`config.mk`:
```
export PLATFORM = asap7
export DESIGN_NAME = dns_client_arbiter
export DESIGN_NICKNAME = d
export VERILOG_FILES = /design/src/rtl/dns_arb_pkg.sv /design/src/rtl/dns_rr_pick.sv /design/src/rtl/dns_client_arbiter.sv
export SDC_FILE = /design/constraint.sdc
export NUM_CORES = 1
export LEC_CHECK = 0
export BUFFER_PORTS_ARGS = -buffer_cell BUFx2_ASAP7_75t_R
export CAP_MARGIN = 20
export CORE_MARGIN = 1
export CORE_UTILIZATION = 55
export CORNER = BC
export CTS_BUF_LIST = BUFx8_ASAP7_75t_R
export DETAILED_ROUTE_END_ITERATION = 16
export GPL_ROUTABILITY_DRIVEN = 0
export HOLD_SLACK_MARGIN = 5.0
export PLACE_DENSITY_LB_ADDON = 0.1
export SYNTH_ARGS = -nofsm -noshare
export SYNTH_HDL_FRONTEND = slang
export SYNTH_SLANG_ARGS = --single-unit
```
`constraint.sdc`:
```
# times in ps, capacitances in fF
create_clock -name clk -period 610 [get_ports clk]
set_input_delay 122 -clock clk [delete_from_list [all_inputs] [get_ports clk]]
set_output_delay 122 -clock clk [all_outputs]
set_load 1 [all_outputs]
```
`src/rtl/dns_arb_pkg.sv`:
```
// Shared types and constants for the DNS client arbiter.
//   arb_state_e : arbiter FSM states (IDLE, ISSUE, WAIT, RESP)
//   DNS_*_W     : default field widths of the lookup-engine interface
//   sat_inc     : saturating increment used by the latency counter
package dns_arb_pkg;

  localparam int DNS_ADDR_W = 8;
  localparam int DNS_IP_W   = 8;
  localparam int DNS_IDX_W  = 16;
  localparam int LAT_W      = 8;

  localparam logic [LAT_W-1:0] LAT_MAX = '1;

  typedef enum logic [1:0] {
    IDLE,
    ISSUE,
    WAIT,
    RESP
  } arb_state_e;

  function automatic logic [LAT_W-1:0] sat_inc(input logic [LAT_W-1:0] v);
    return (v == LAT_MAX) ? v : v + 1'b1;
  endfunction

endpackage

```
`src/rtl/dns_rr_pick.sv`:
```
// Combinational round-robin selector.
//   req_i        : request vector, one bit per client
//   last_grant_i : client served most recently (lowest priority now)
//   grant_o      : first requesting client found searching upward from
//                  last_grant_i+1 with wrap-around
//   any_req_o    : at least one request bit is set
module dns_rr_pick #(
  parameter  int NUM_CLIENTS = 4,
  localparam int GW          = $clog2(NUM_CLIENTS)
) (
  input  logic [NUM_CLIENTS-1:0] req_i,
  input  logic [GW-1:0]          last_grant_i,
  output logic [GW-1:0]          grant_o,
  output logic                   any_req_o
);

  // Distance of client i from the head of the rotating priority order;
  // the client right after last_grant has distance 0.
  function automatic int rr_dist(input int i, input int last);
    return (i + NUM_CLIENTS - 1 - last) % NUM_CLIENTS;
  endfunction

  int best_dist;

  // NOTE: every output of a combinational block gets a default at the top;
  // a path that leaves one unassigned would infer a latch.
  always_comb begin
    grant_o   = '0;
    any_req_o = 1'b0;
    best_dist = NUM_CLIENTS;
    for (int i = 0; i < NUM_CLIENTS; i++) begin
      if (req_i[i] && (rr_dist(i, int'(last_grant_i)) < best_dist)) begin
        best_dist = rr_dist(i, int'(last_grant_i));
        grant_o   = GW'(i);
        any_req_o = 1'b1;
      end
    end
  end

endmodule

```
`src/rtl/dns_client_arbiter.sv`:
```
// Shares one DNS lookup engine between NUM_CLIENTS requesters.
// Round-robin grant, one-cycle dns_req pulse, bounded wait for dns_res,
// then a one-cycle cli_ack to the granted client with the result.
//   clk, rst            : clock, synchronous active-high reset
//   cli_req / cli_addr  : per-client level request and packed addresses
//   cli_ack             : one-hot completion pulse
//   cli_ip/idx/err/lat  : result fields, valid only with cli_ack (else 0)
//   dns_req / dns_addr  : request pulse and address to the engine
//   dns_res/ip/idx      : engine completion pulse and result
//   busy, grant_id      : activity flag and index of the client in service
module dns_client_arbiter
  import dns_arb_pkg::*;
#(
  parameter  int NUM_CLIENTS    = 4,
  parameter  int ADDR_W         = DNS_ADDR_W,
  parameter  int IDX_W          = DNS_IDX_W,
  parameter  int TIMEOUT_CYCLES = 200,
  localparam int GW             = $clog2(NUM_CLIENTS)
) (
  input  logic                          clk,
  input  logic                          rst,
  input  logic [NUM_CLIENTS-1:0]        cli_req,
  input  logic [NUM_CLIENTS*ADDR_W-1:0] cli_addr,
  output logic [NUM_CLIENTS-1:0]        cli_ack,
  output logic [DNS_IP_W-1:0]           cli_ip,
  output logic [IDX_W-1:0]              cli_idx,
  output logic                          cli_err,
  output logic [LAT_W-1:0]              cli_lat,
  output logic                          dns_req,
  output logic [ADDR_W-1:0]             dns_addr,
  input  logic                          dns_res,
  input  logic [DNS_IP_W-1:0]           dns_ip,
  input  logic [IDX_W-1:0]              dns_idx,
  output logic                          busy,
  output logic [GW-1:0]                 grant_id
);

  localparam logic [7:0] TIMER_LAST = 8'(TIMEOUT_CYCLES - 1);

  arb_state_e               state_q;
  logic [GW-1:0]            grant_q;
  logic [GW-1:0]            last_grant_q;
  logic [ADDR_W-1:0]        addr_q;
  logic                     req_q;
  logic                     busy_q;
  logic [NUM_CLIENTS-1:0]   ack_q;
  logic [DNS_IP_W-1:0]      ip_q;
  logic [IDX_W-1:0]         idx_q;
  logic                     err_q;
  logic [LAT_W-1:0]         lat_out_q;
  logic [7:0]               timer_q;
  logic [LAT_W-1:0]         lat_q;

  logic [GW-1:0]            pick_grant_d;
  logic                     any_req_d;
  logic [ADDR_W-1:0]        sel_addr_d;

  dns_rr_pick #(
    .NUM_CLIENTS (NUM_CLIENTS)
  ) u_pick (
    .req_i        (cli_req),
    .last_grant_i (last_grant_q),
    .grant_o      (pick_grant_d),
    .any_req_o    (any_req_d)
  );

  // Address of the client the selector would grant this cycle.
  always_comb begin
    sel_addr_d = '0;
    for (int i = 0; i < NUM_CLIENTS; i++) begin
      if (pick_grant_d == GW'(i)) sel_addr_d = cli_addr[i*ADDR_W +: ADDR_W];
    end
  end

  // NOTE: sequential state uses non-blocking assignments only, so every
  // register samples pre-edge values regardless of statement order.
  always_ff @(posedge clk) begin
    if (rst) begin
      state_q      <= IDLE;
      grant_q      <= '0;
      last_grant_q <= GW'(NUM_CLIENTS - 1);
      addr_q       <= '0;
      req_q        <= 1'b0;
      busy_q       <= 1'b0;
      ack_q        <= '0;
      ip_q         <= '0;
      idx_q        <= '0;
      err_q        <= 1'b0;
      lat_out_q    <= '0;
      timer_q      <= '0;
      lat_q        <= '0;
    end else begin
      unique case (state_q)
        IDLE: begin
          // dns_res is deliberately ignored here: it may be a stale reply
          // from a lookup abandoned by reset.
          if (any_req_d) begin
            grant_q <= pick_grant_d;
            addr_q  <= sel_addr_d;
            req_q   <= 1'b1;
            busy_q  <= 1'b1;
            state_q <= ISSUE;
          end
        end
        ISSUE: begin
          req_q   <= 1'b0;
          timer_q <= '0;
          lat_q   <= '0;
          state_q <= WAIT;
        end
        WAIT: begin
          lat_q <= sat_inc(lat_q);
          // A reply on the timeout cycle takes precedence over the timeout.
          if (dns_res) begin
            ack_q     <= NUM_CLIENTS'(1) << grant_q;
            ip_q      <= dns_ip;
            idx_q     <= dns_idx;
            err_q     <= 1'b0;
            lat_out_q <= sat_inc(lat_q);
            state_q   <= RESP;
          end else if (timer_q == TIMER_LAST) begin
            ack_q     <= NUM_CLIENTS'(1) << grant_q;
            ip_q      <= '0;
            idx_q     <= '0;
            err_q     <= 1'b1;
            lat_out_q <= sat_inc(lat_q);
            state_q   <= RESP;
          end else begin
            timer_q <= timer_q + 1'b1;
          end
        end
        RESP: begin
          // Result fields return to zero together with the ack.
          ack_q        <= '0;
          ip_q         <= '0;
          idx_q        <= '0;
          err_q        <= 1'b0;
          lat_out_q    <= '0;
          last_grant_q <= grant_q;
          busy_q       <= 1'b0;
          state_q      <= IDLE;
        end
        default: state_q <= IDLE;
      endcase
    end
  end

  assign cli_ack  = ack_q;
  assign cli_ip   = ip_q;
  assign cli_idx  = idx_q;
  assign cli_err  = err_q;
  assign cli_lat  = lat_out_q;
  assign dns_req  = req_q;
  assign dns_addr = addr_q;
  assign busy     = busy_q;
  assign grant_id = grant_q;

endmodule
```
==> summary.md, run 1 <==
| Metric | Value |
|---|---|
| Outcome | `completed` |
| CP Class | `reg -> reg` |
| Fillers | `between 400 and 500` |
| Drt drc | `0` |
| Setup crit end kind | `flop` |
| Most frequent cells in the layout | `BUFx2 (111), INVx1 (82), DFFHQNx1 (69)` |
| FMAX | `approximately 3500 MHz` |
| Resized Gates After CTS | `0` |
| R2r startpoint | `state_q[1]` |
| Unrepaired setup endpoints after global routing | `no` |
| Final hold vios | `0` |
| Layout Cells excl Fill | `575` |
| Area occupied by multi-input gates | `23.8 um^2` |
| Syn Inst Count | `around 410` |
| Crit-path max FO | `29` |
| Worst vdd ir | `approximately 2300 uV` |
| Root Driver | `BUFx8` |
| Vias in the first global route | `3812` |
| PwrDens | `6860 nW/um^2` |
| CP startpoint kind | `flop` |
| Final Critical Period | `~280 ps` |
| Synth Flop Type | `DFFHQNx1` |
| MaxCap Viol Count | `0` |
| Htree depth | `3` |
| # clock sinks | `between 60 and 70` |
| Global-route wire length before repair | `~1800 um` |
| Final Cell Area | `60.1 um^2` |
| Critical-path cell list | `INVx1, AND3x1, OAI21x1, NAND2x2, AO32x1` |
| Die boundary width | `~12 um` |
| Worst Slack Setup Final | `328 ps` |
| Min-Delay Startpoint | `cli_lat[4]` |
| Post-Syn Area | `50.0 um^2` |
| Synth area leaders | `DFFHQNx1 (40%), AO32x1 (8.4%), INVx1 (7.2%), NAND2x1 (4.0%), OA211x2 (3.7%)` |
| Cts bufs inserted | `9` |
| N_diodes | `0` |
| Post-route setup TNS | `0 ps` |
| Drt via density | `just over 7` |
| Post-CTS Hold Fix Bufs | `0` |
| Gr ovfl total | `0` |
| WL final | `1090 um` |
| Share of cells above drive strength 1 | `36.8%` |
| Total setup buffers inserted after CTS | `0` |
| Fin crit share | `46.2%` |
| Finished Core Util | `66.9%` |
| Detailed placement HPWL | `794 um` |
| Placed Instances | `559` |
| Layout Nets | `approximately 560` |
| Placed inst area | `57.8 um^2` |
| Async SR Flop Fraction | `0%` |
| Worst setup path start | `state_q[1]` |
| Final Max Slew Viols | `0` |
| TritonCTS clock tree | `built` |
| Vias post-DR | `4077` |
| Seq. cell area | `about 20 um^2` |
| Antenna viol nets, final | `0` |
| Buffers & Inverters on Critical Path | `1` |
| Worst slew margin | `approximately two thirds` |
| Syn avg cell area | `around 0.12 um^2` |
| Worst-path clk slew | `13 ps` |
| Die ar. | `133 um^2` |
| Crit path arrival time | `313 ps` |
| Worst path required time | `approximately 640 ps` |
| Combinational share of power | `16.5%` |
| Pre-CTS WS | `314 ps` |
| Row count | `35` |
| Sw Ratio | `between 20 and 30%` |
| CORE AREA | `around 90 um^2` |
| Reg power frac | `approximately 46%` |
| Biggest area consumer among synthesized cells | `DFFHQNx1` |
| Max stage delay on crit path | `between 60 and 70 ps` |
| Area growth syn-to-layout | `20.2%` |
| Hold Crit Class | `reg -> reg` |
| Count of final setup violators | `0` |
| WL per Instance | `roughly 1.9 um` |
| Worst-Margin Slew | `around 110 ps` |
| Post-synthesis register bit count | `69` |
| Die Height | `11.5 um` |
| Clock Power Share | `between 30% and 40%` |
| Largest net degree at the start of global routing | `56` |
| Most common cell after layout, fill and taps aside | `BUFx2` |
| Clk Latency, worst-skew pair | `40 ps` |
| Yosys cell types | `27` |
| IO Pins | `112` |
| Cell at the slowest stage of the critical path | `DFFHQNx1` |
| Buffers added on ports | `111` |
| Starting DRC count in detailed routing | `137` |
| Sw power | `0.000116 W` |
| Total track usage | `10.1%` |
| Delay-heaviest family, CP | `simple AND/OR/NAND/NOR gates` |
| Detailed Routing Iterations Pass 1 | `4` |
| Post-synth top area share | `40.3%` |
| Leak | `36.5 nW` |
| Yosys warning count | `1` |
| Pint | `0.000296 W` |
| Initial Util | `55.6%` |
| CTS Buffer Depth | `2` |
| Post-Syn Nets | `~470` |
| Fraction of the yosys area taken by sequential cells | `40.3%` |
| Clk_skew | `2.24 ps` |
cell usage after synthesis (4+ instances only):
| cell | count |
|---|---|
| OAI21x1 | 16 |
| OR2x2 | 9 |
| OA211x2 | 16 |
| OR3x1 | 8 |
| AO32x1 | 36 |
| AO221x1 | 11 |
| AND4x1 | 5 |
| AO21x1 | 20 |
| NAND2x1 | 23 |
| OA21x2 | 15 |
| DFFHQNx1 | 69 |
| INVx1 | 82 |
| NOR2x1 | 19 |
| BUFx2 | 24 |
| AND2x2 | 13 |
| AOI21x1 | 4 |
| OR4x1 | 13 |
| OAI22x1 | 4 |
| AND3x1 | 6 |
path summary, 6_finish.rpt:
check                                   to  slack [ps]  depth (start not counted)
worst max-delay path            cli_idx[6]         328                          5
worst min-delay path            cli_lat[4]          37                          1
worst max register to register  cli_idx[6]         328                          5
worst min register to register  cli_lat[4]          37                          1
kinds of logic (layout without fill, tap and decap cells):
family          Yosys count  in the layout  share of synthesized area (%)
flops                    69             69                           40.3
fa+ha+maj                 1              1                          0.263
simple gates             98             98                           17.9
compound gates          127            127                           29.5
buf+inv                 110            210                           12.1
sequential cells by signal (all words and copies together), names as in the netlist:
signal        count
cli_err           1
cli_ack           4
cli_idx          16
busy              1
dns_req           1
lat_q             8
grant_id          2
cli_lat           8
timer_q           8
state_q           2
dns_addr          8
cli_ip            8
last_grant_q      2
power by group through the flow:
stage | logic [W] | registers [W] | clock network [W]
final | 0.0000680 | 0.000189 | 0.000155
after global routing | 0.0000713 | 0.000190 | 0.000160
after CTS | 0.0000680 | 0.000189 | 0.000156
after detailed placement | 0.0000678 | 0.000195 | 0
after global placement | 0.0000675 | 0.000195 | 0
after floorplan | 0.0000543 | 0.000191 | 0
cell type report:
cell class	count	area share (%)
clock inverter	6	0.947
timing repair buffer	112	13.6
clock buffer	10	2.91
inverter	82	5.97
multi-input combinational	226	39.7
tap	70	3.40
sequential	69	33.5
layer usage:
metal	wire length (um)	vias to the layer above	track usage, %
M2	391	2108	22.0
M7	0	-	0
M6	0	0	0
M3	518	293	19.8
M4	116	78	3.29
M1	-	1596	-
M5	66	2	4.30
per-stage QoR:
stage / power (W) / hold slack (ps)
finish: 0.000412 / 36.8
detailed placement: 0.000262 / 35.6
CTS: 0.000413 / 36.6
global placement: 0.000262 / 35.4
floorplan: 0.000245 / 34.5
global route: 0.000421 / 37.3
No activity file was read; power rests on OpenSTA's default activity.
==> run 2: changes to the inputs <==
clock period = 270 ps   (was 610 ps; I/O delays follow)
==> run 2 against run 1 <==
Net effect: final cell count up 0.70%; die area unchanged; flip-flop and latch count unchanged; hold slack worse by 12 ps; fmax up 29%; sequential share of layout area down 0.13 points; via count down 1.2%; first-iteration DRC count up 26%; critical path type unchanged.
==> summary.md, run 2 (synthesized netlist as in run 1, its figures left out) <==
| Metric | Value |
|---|---|
| Outcome | `completed` |
| Cell at the slowest stage of the critical path | `DFFHQNx1` |
| R2r startpoint | `timer_q[0]` |
| TritonCTS clock tree | `built` |
| Fillers | `518` |
| Drt via density | `~7` |
| Max reg flops | `16` |
| Hold Path Stages | `2` |
| Global-route wire length before repair | `1730 um` |
| Setup crit end kind | `flop` |
| Root Driver | `BUFx8` |
| Unrepaired setup endpoints after global routing | `no` |
| PwrDens | `15200 nW/um^2` |
| Initial Util | `55.6%` |
| Hold EP | `cli_idx[10]` |
| IO Pins | `112` |
| Die boundary width | `11.5 um` |
| Total track usage | `a little under 10%` |
| Reg-to-reg slack, setup | `about 52 ps` |
| Largest net degree at the start of global routing | `56` |
| Antenna viol nets, final | `0` |
| Die Height | `~12 um` |
| WL per Instance | `1.84 um` |
| Post-CTS Hold Fix Bufs | `0` |
| CTS Buffer Depth | `2` |
| Starting DRC count in detailed routing | `172` |
| Layout Nets | `567` |
| Resized Gates After CTS | `0` |
| Detailed placement HPWL | `800 um` |
| Clk_skew | `2.89 ps` |
| WL final | `1070 um` |
| CORE AREA | `89.8 um^2` |
| CP startpoint kind | `flop` |
| CP Class | `reg -> reg` |
| Worst vdd ir | `5470 uV` |
| Vias post-DR | `4027` |
| Crit path arrival time | `255 ps` |
| Htree depth | `3` |
| Final Max Slew Viols | `0` |
| Final Critical Period | `218 ps` |
| Sw power | `about 0.00025 W` |
| Area growth syn-to-layout | `20.7%` |
| Most common cell after layout, fill and taps aside | `BUFx2` |
| MaxCap Viol Count | `0` |
| Vias in the first global route | `between 3000 and 4000` |
| Reg power frac | `between 40% and 50%` |
| Cts bufs inserted | `9` |
| Combinational share of power | `between 10% and 20%` |
| Worst slew margin | `61.0%` |
| Final hold vios | `0` |
| Pint | `0.000667 W` |
| R2R cell count | `5` |
| Gr ovfl total | `0` |
| RR Endpoint | `cli_idx[6]` |
| Worst hold slack | `25.2 ps` |
| Max stage delay on crit path | `52 ps` |
| Worst path required time | `307 ps` |
| Buffers & Inverters on Critical Path | `0` |
| N_diodes | `0` |
| # clock sinks | `69` |
| Worst-path clk slew | `roughly 14 ps` |
| Crit-path max FO | `29` |
| Finished Core Util | `67.1%` |
| Fin crit share | `80.7%` |
| Count of final setup violators | `0` |
| Detailed Routing Iterations Pass 1 | `4` |
| Clock Power Share | `36.3%` |
| Most frequent cells in the layout | `BUFx2 (111), INVx1 (82), DFFHQNx1 (69)` |
| Critical-path cell list | `OR3x1, OR2x2, OAI21x1, NAND2x2, AO32x1` |
| Buffers added on ports | `111` |
| Die ar. | `133 um^2` |
| Clk Latency, worst-skew pair | `40 ps` |
| Total setup buffers inserted after CTS | `0` |
| Drt drc | `0` |
| Post-route setup TNS | `0 ps` |
| FMAX | `between 4000 and 5000 MHz` |
| Row count | `35` |
| Min-Delay Startpoint | `dns_idx[10]` |
| Power Total | `just over 0.0009 W` |
| Leak | `36.7 nW` |
| Share of cells above drive strength 1 | `between 30% and 40%` |
| Worst-Margin Slew | `~120 ps` |
| Delay-heaviest family, CP | `simple AND/OR/NAND/NOR gates` |
| Hold Crit Class | `in -> reg` |
| Sw Ratio | `27.2%` |
[run 2: cell count changes in the layout (fill, tap and decap cells not counted), sizes merged]
cell / delta
BUF: +4
[run 2: worst max-delay path by stage]
stage | start | endpoint | slack [ps] | cells after the start
floorplan | cli_req[3] | dns_addr[0] | 72 | 7
global placement | cli_req[3] | dns_addr[4] | 46 | 6
detailed placement | dns_res | cli_idx[3] | 44 | 6
CTS | timer_q[0] | cli_idx[4] | 57 | 5
global route | timer_q[0] | cli_idx[4] | 45 | 5
finish | timer_q[0] | cli_idx[6] | 52 | 5
[run 2: power by group through the flow]
stage                     Combinational [W]  Sequential, W  Clock (W)
after floorplan                    0.000123       0.000432          0
after global placement             0.000159       0.000435          0
after detailed placement           0.000160       0.000435          0
after CTS                          0.000160       0.000424   0.000333
after global routing               0.000168       0.000424   0.000344
final                              0.000160       0.000423   0.000333
[run 2: stage by stage]
step | cell area [um^2] | std cells | setup WS (ps)
after CTS | 60.3 | 579 | 56.8
after detailed placement | 58.1 | 563 | 43.8
after floorplan | 50.0 | 405 | 71.6
after global placement | 58.1 | 563 | 45.9
final | 60.3 | 579 | 52.1
after global routing | 60.3 | 579 | 45.1
[run 2: layout make-up]
type	count	area, um^2	share of cell area, %
clock buffers	10	1.75	2.90
clock inverters	6	0.452	0.750
inverters	82	3.59	5.95
multi-input cells	226	23.8	39.5
flip-flops and latches	69	20.1	33.4
well taps	70	2.04	3.38
repair buffers	116	8.53	14.1
[run 2: per-layer routing]
layer  wire (um)  GRT usage [%]  part of all wire (%)  vias to the layer above
M5            60           3.72                   5.6                        0
M7             0              0                     0                        -
M3           509           19.5                    48                      295
M4           103           2.60                   9.7                       77
M6             0              0                     0                        0
M2           392           21.9                    37                     2051
M1             -              -                     -                     1604
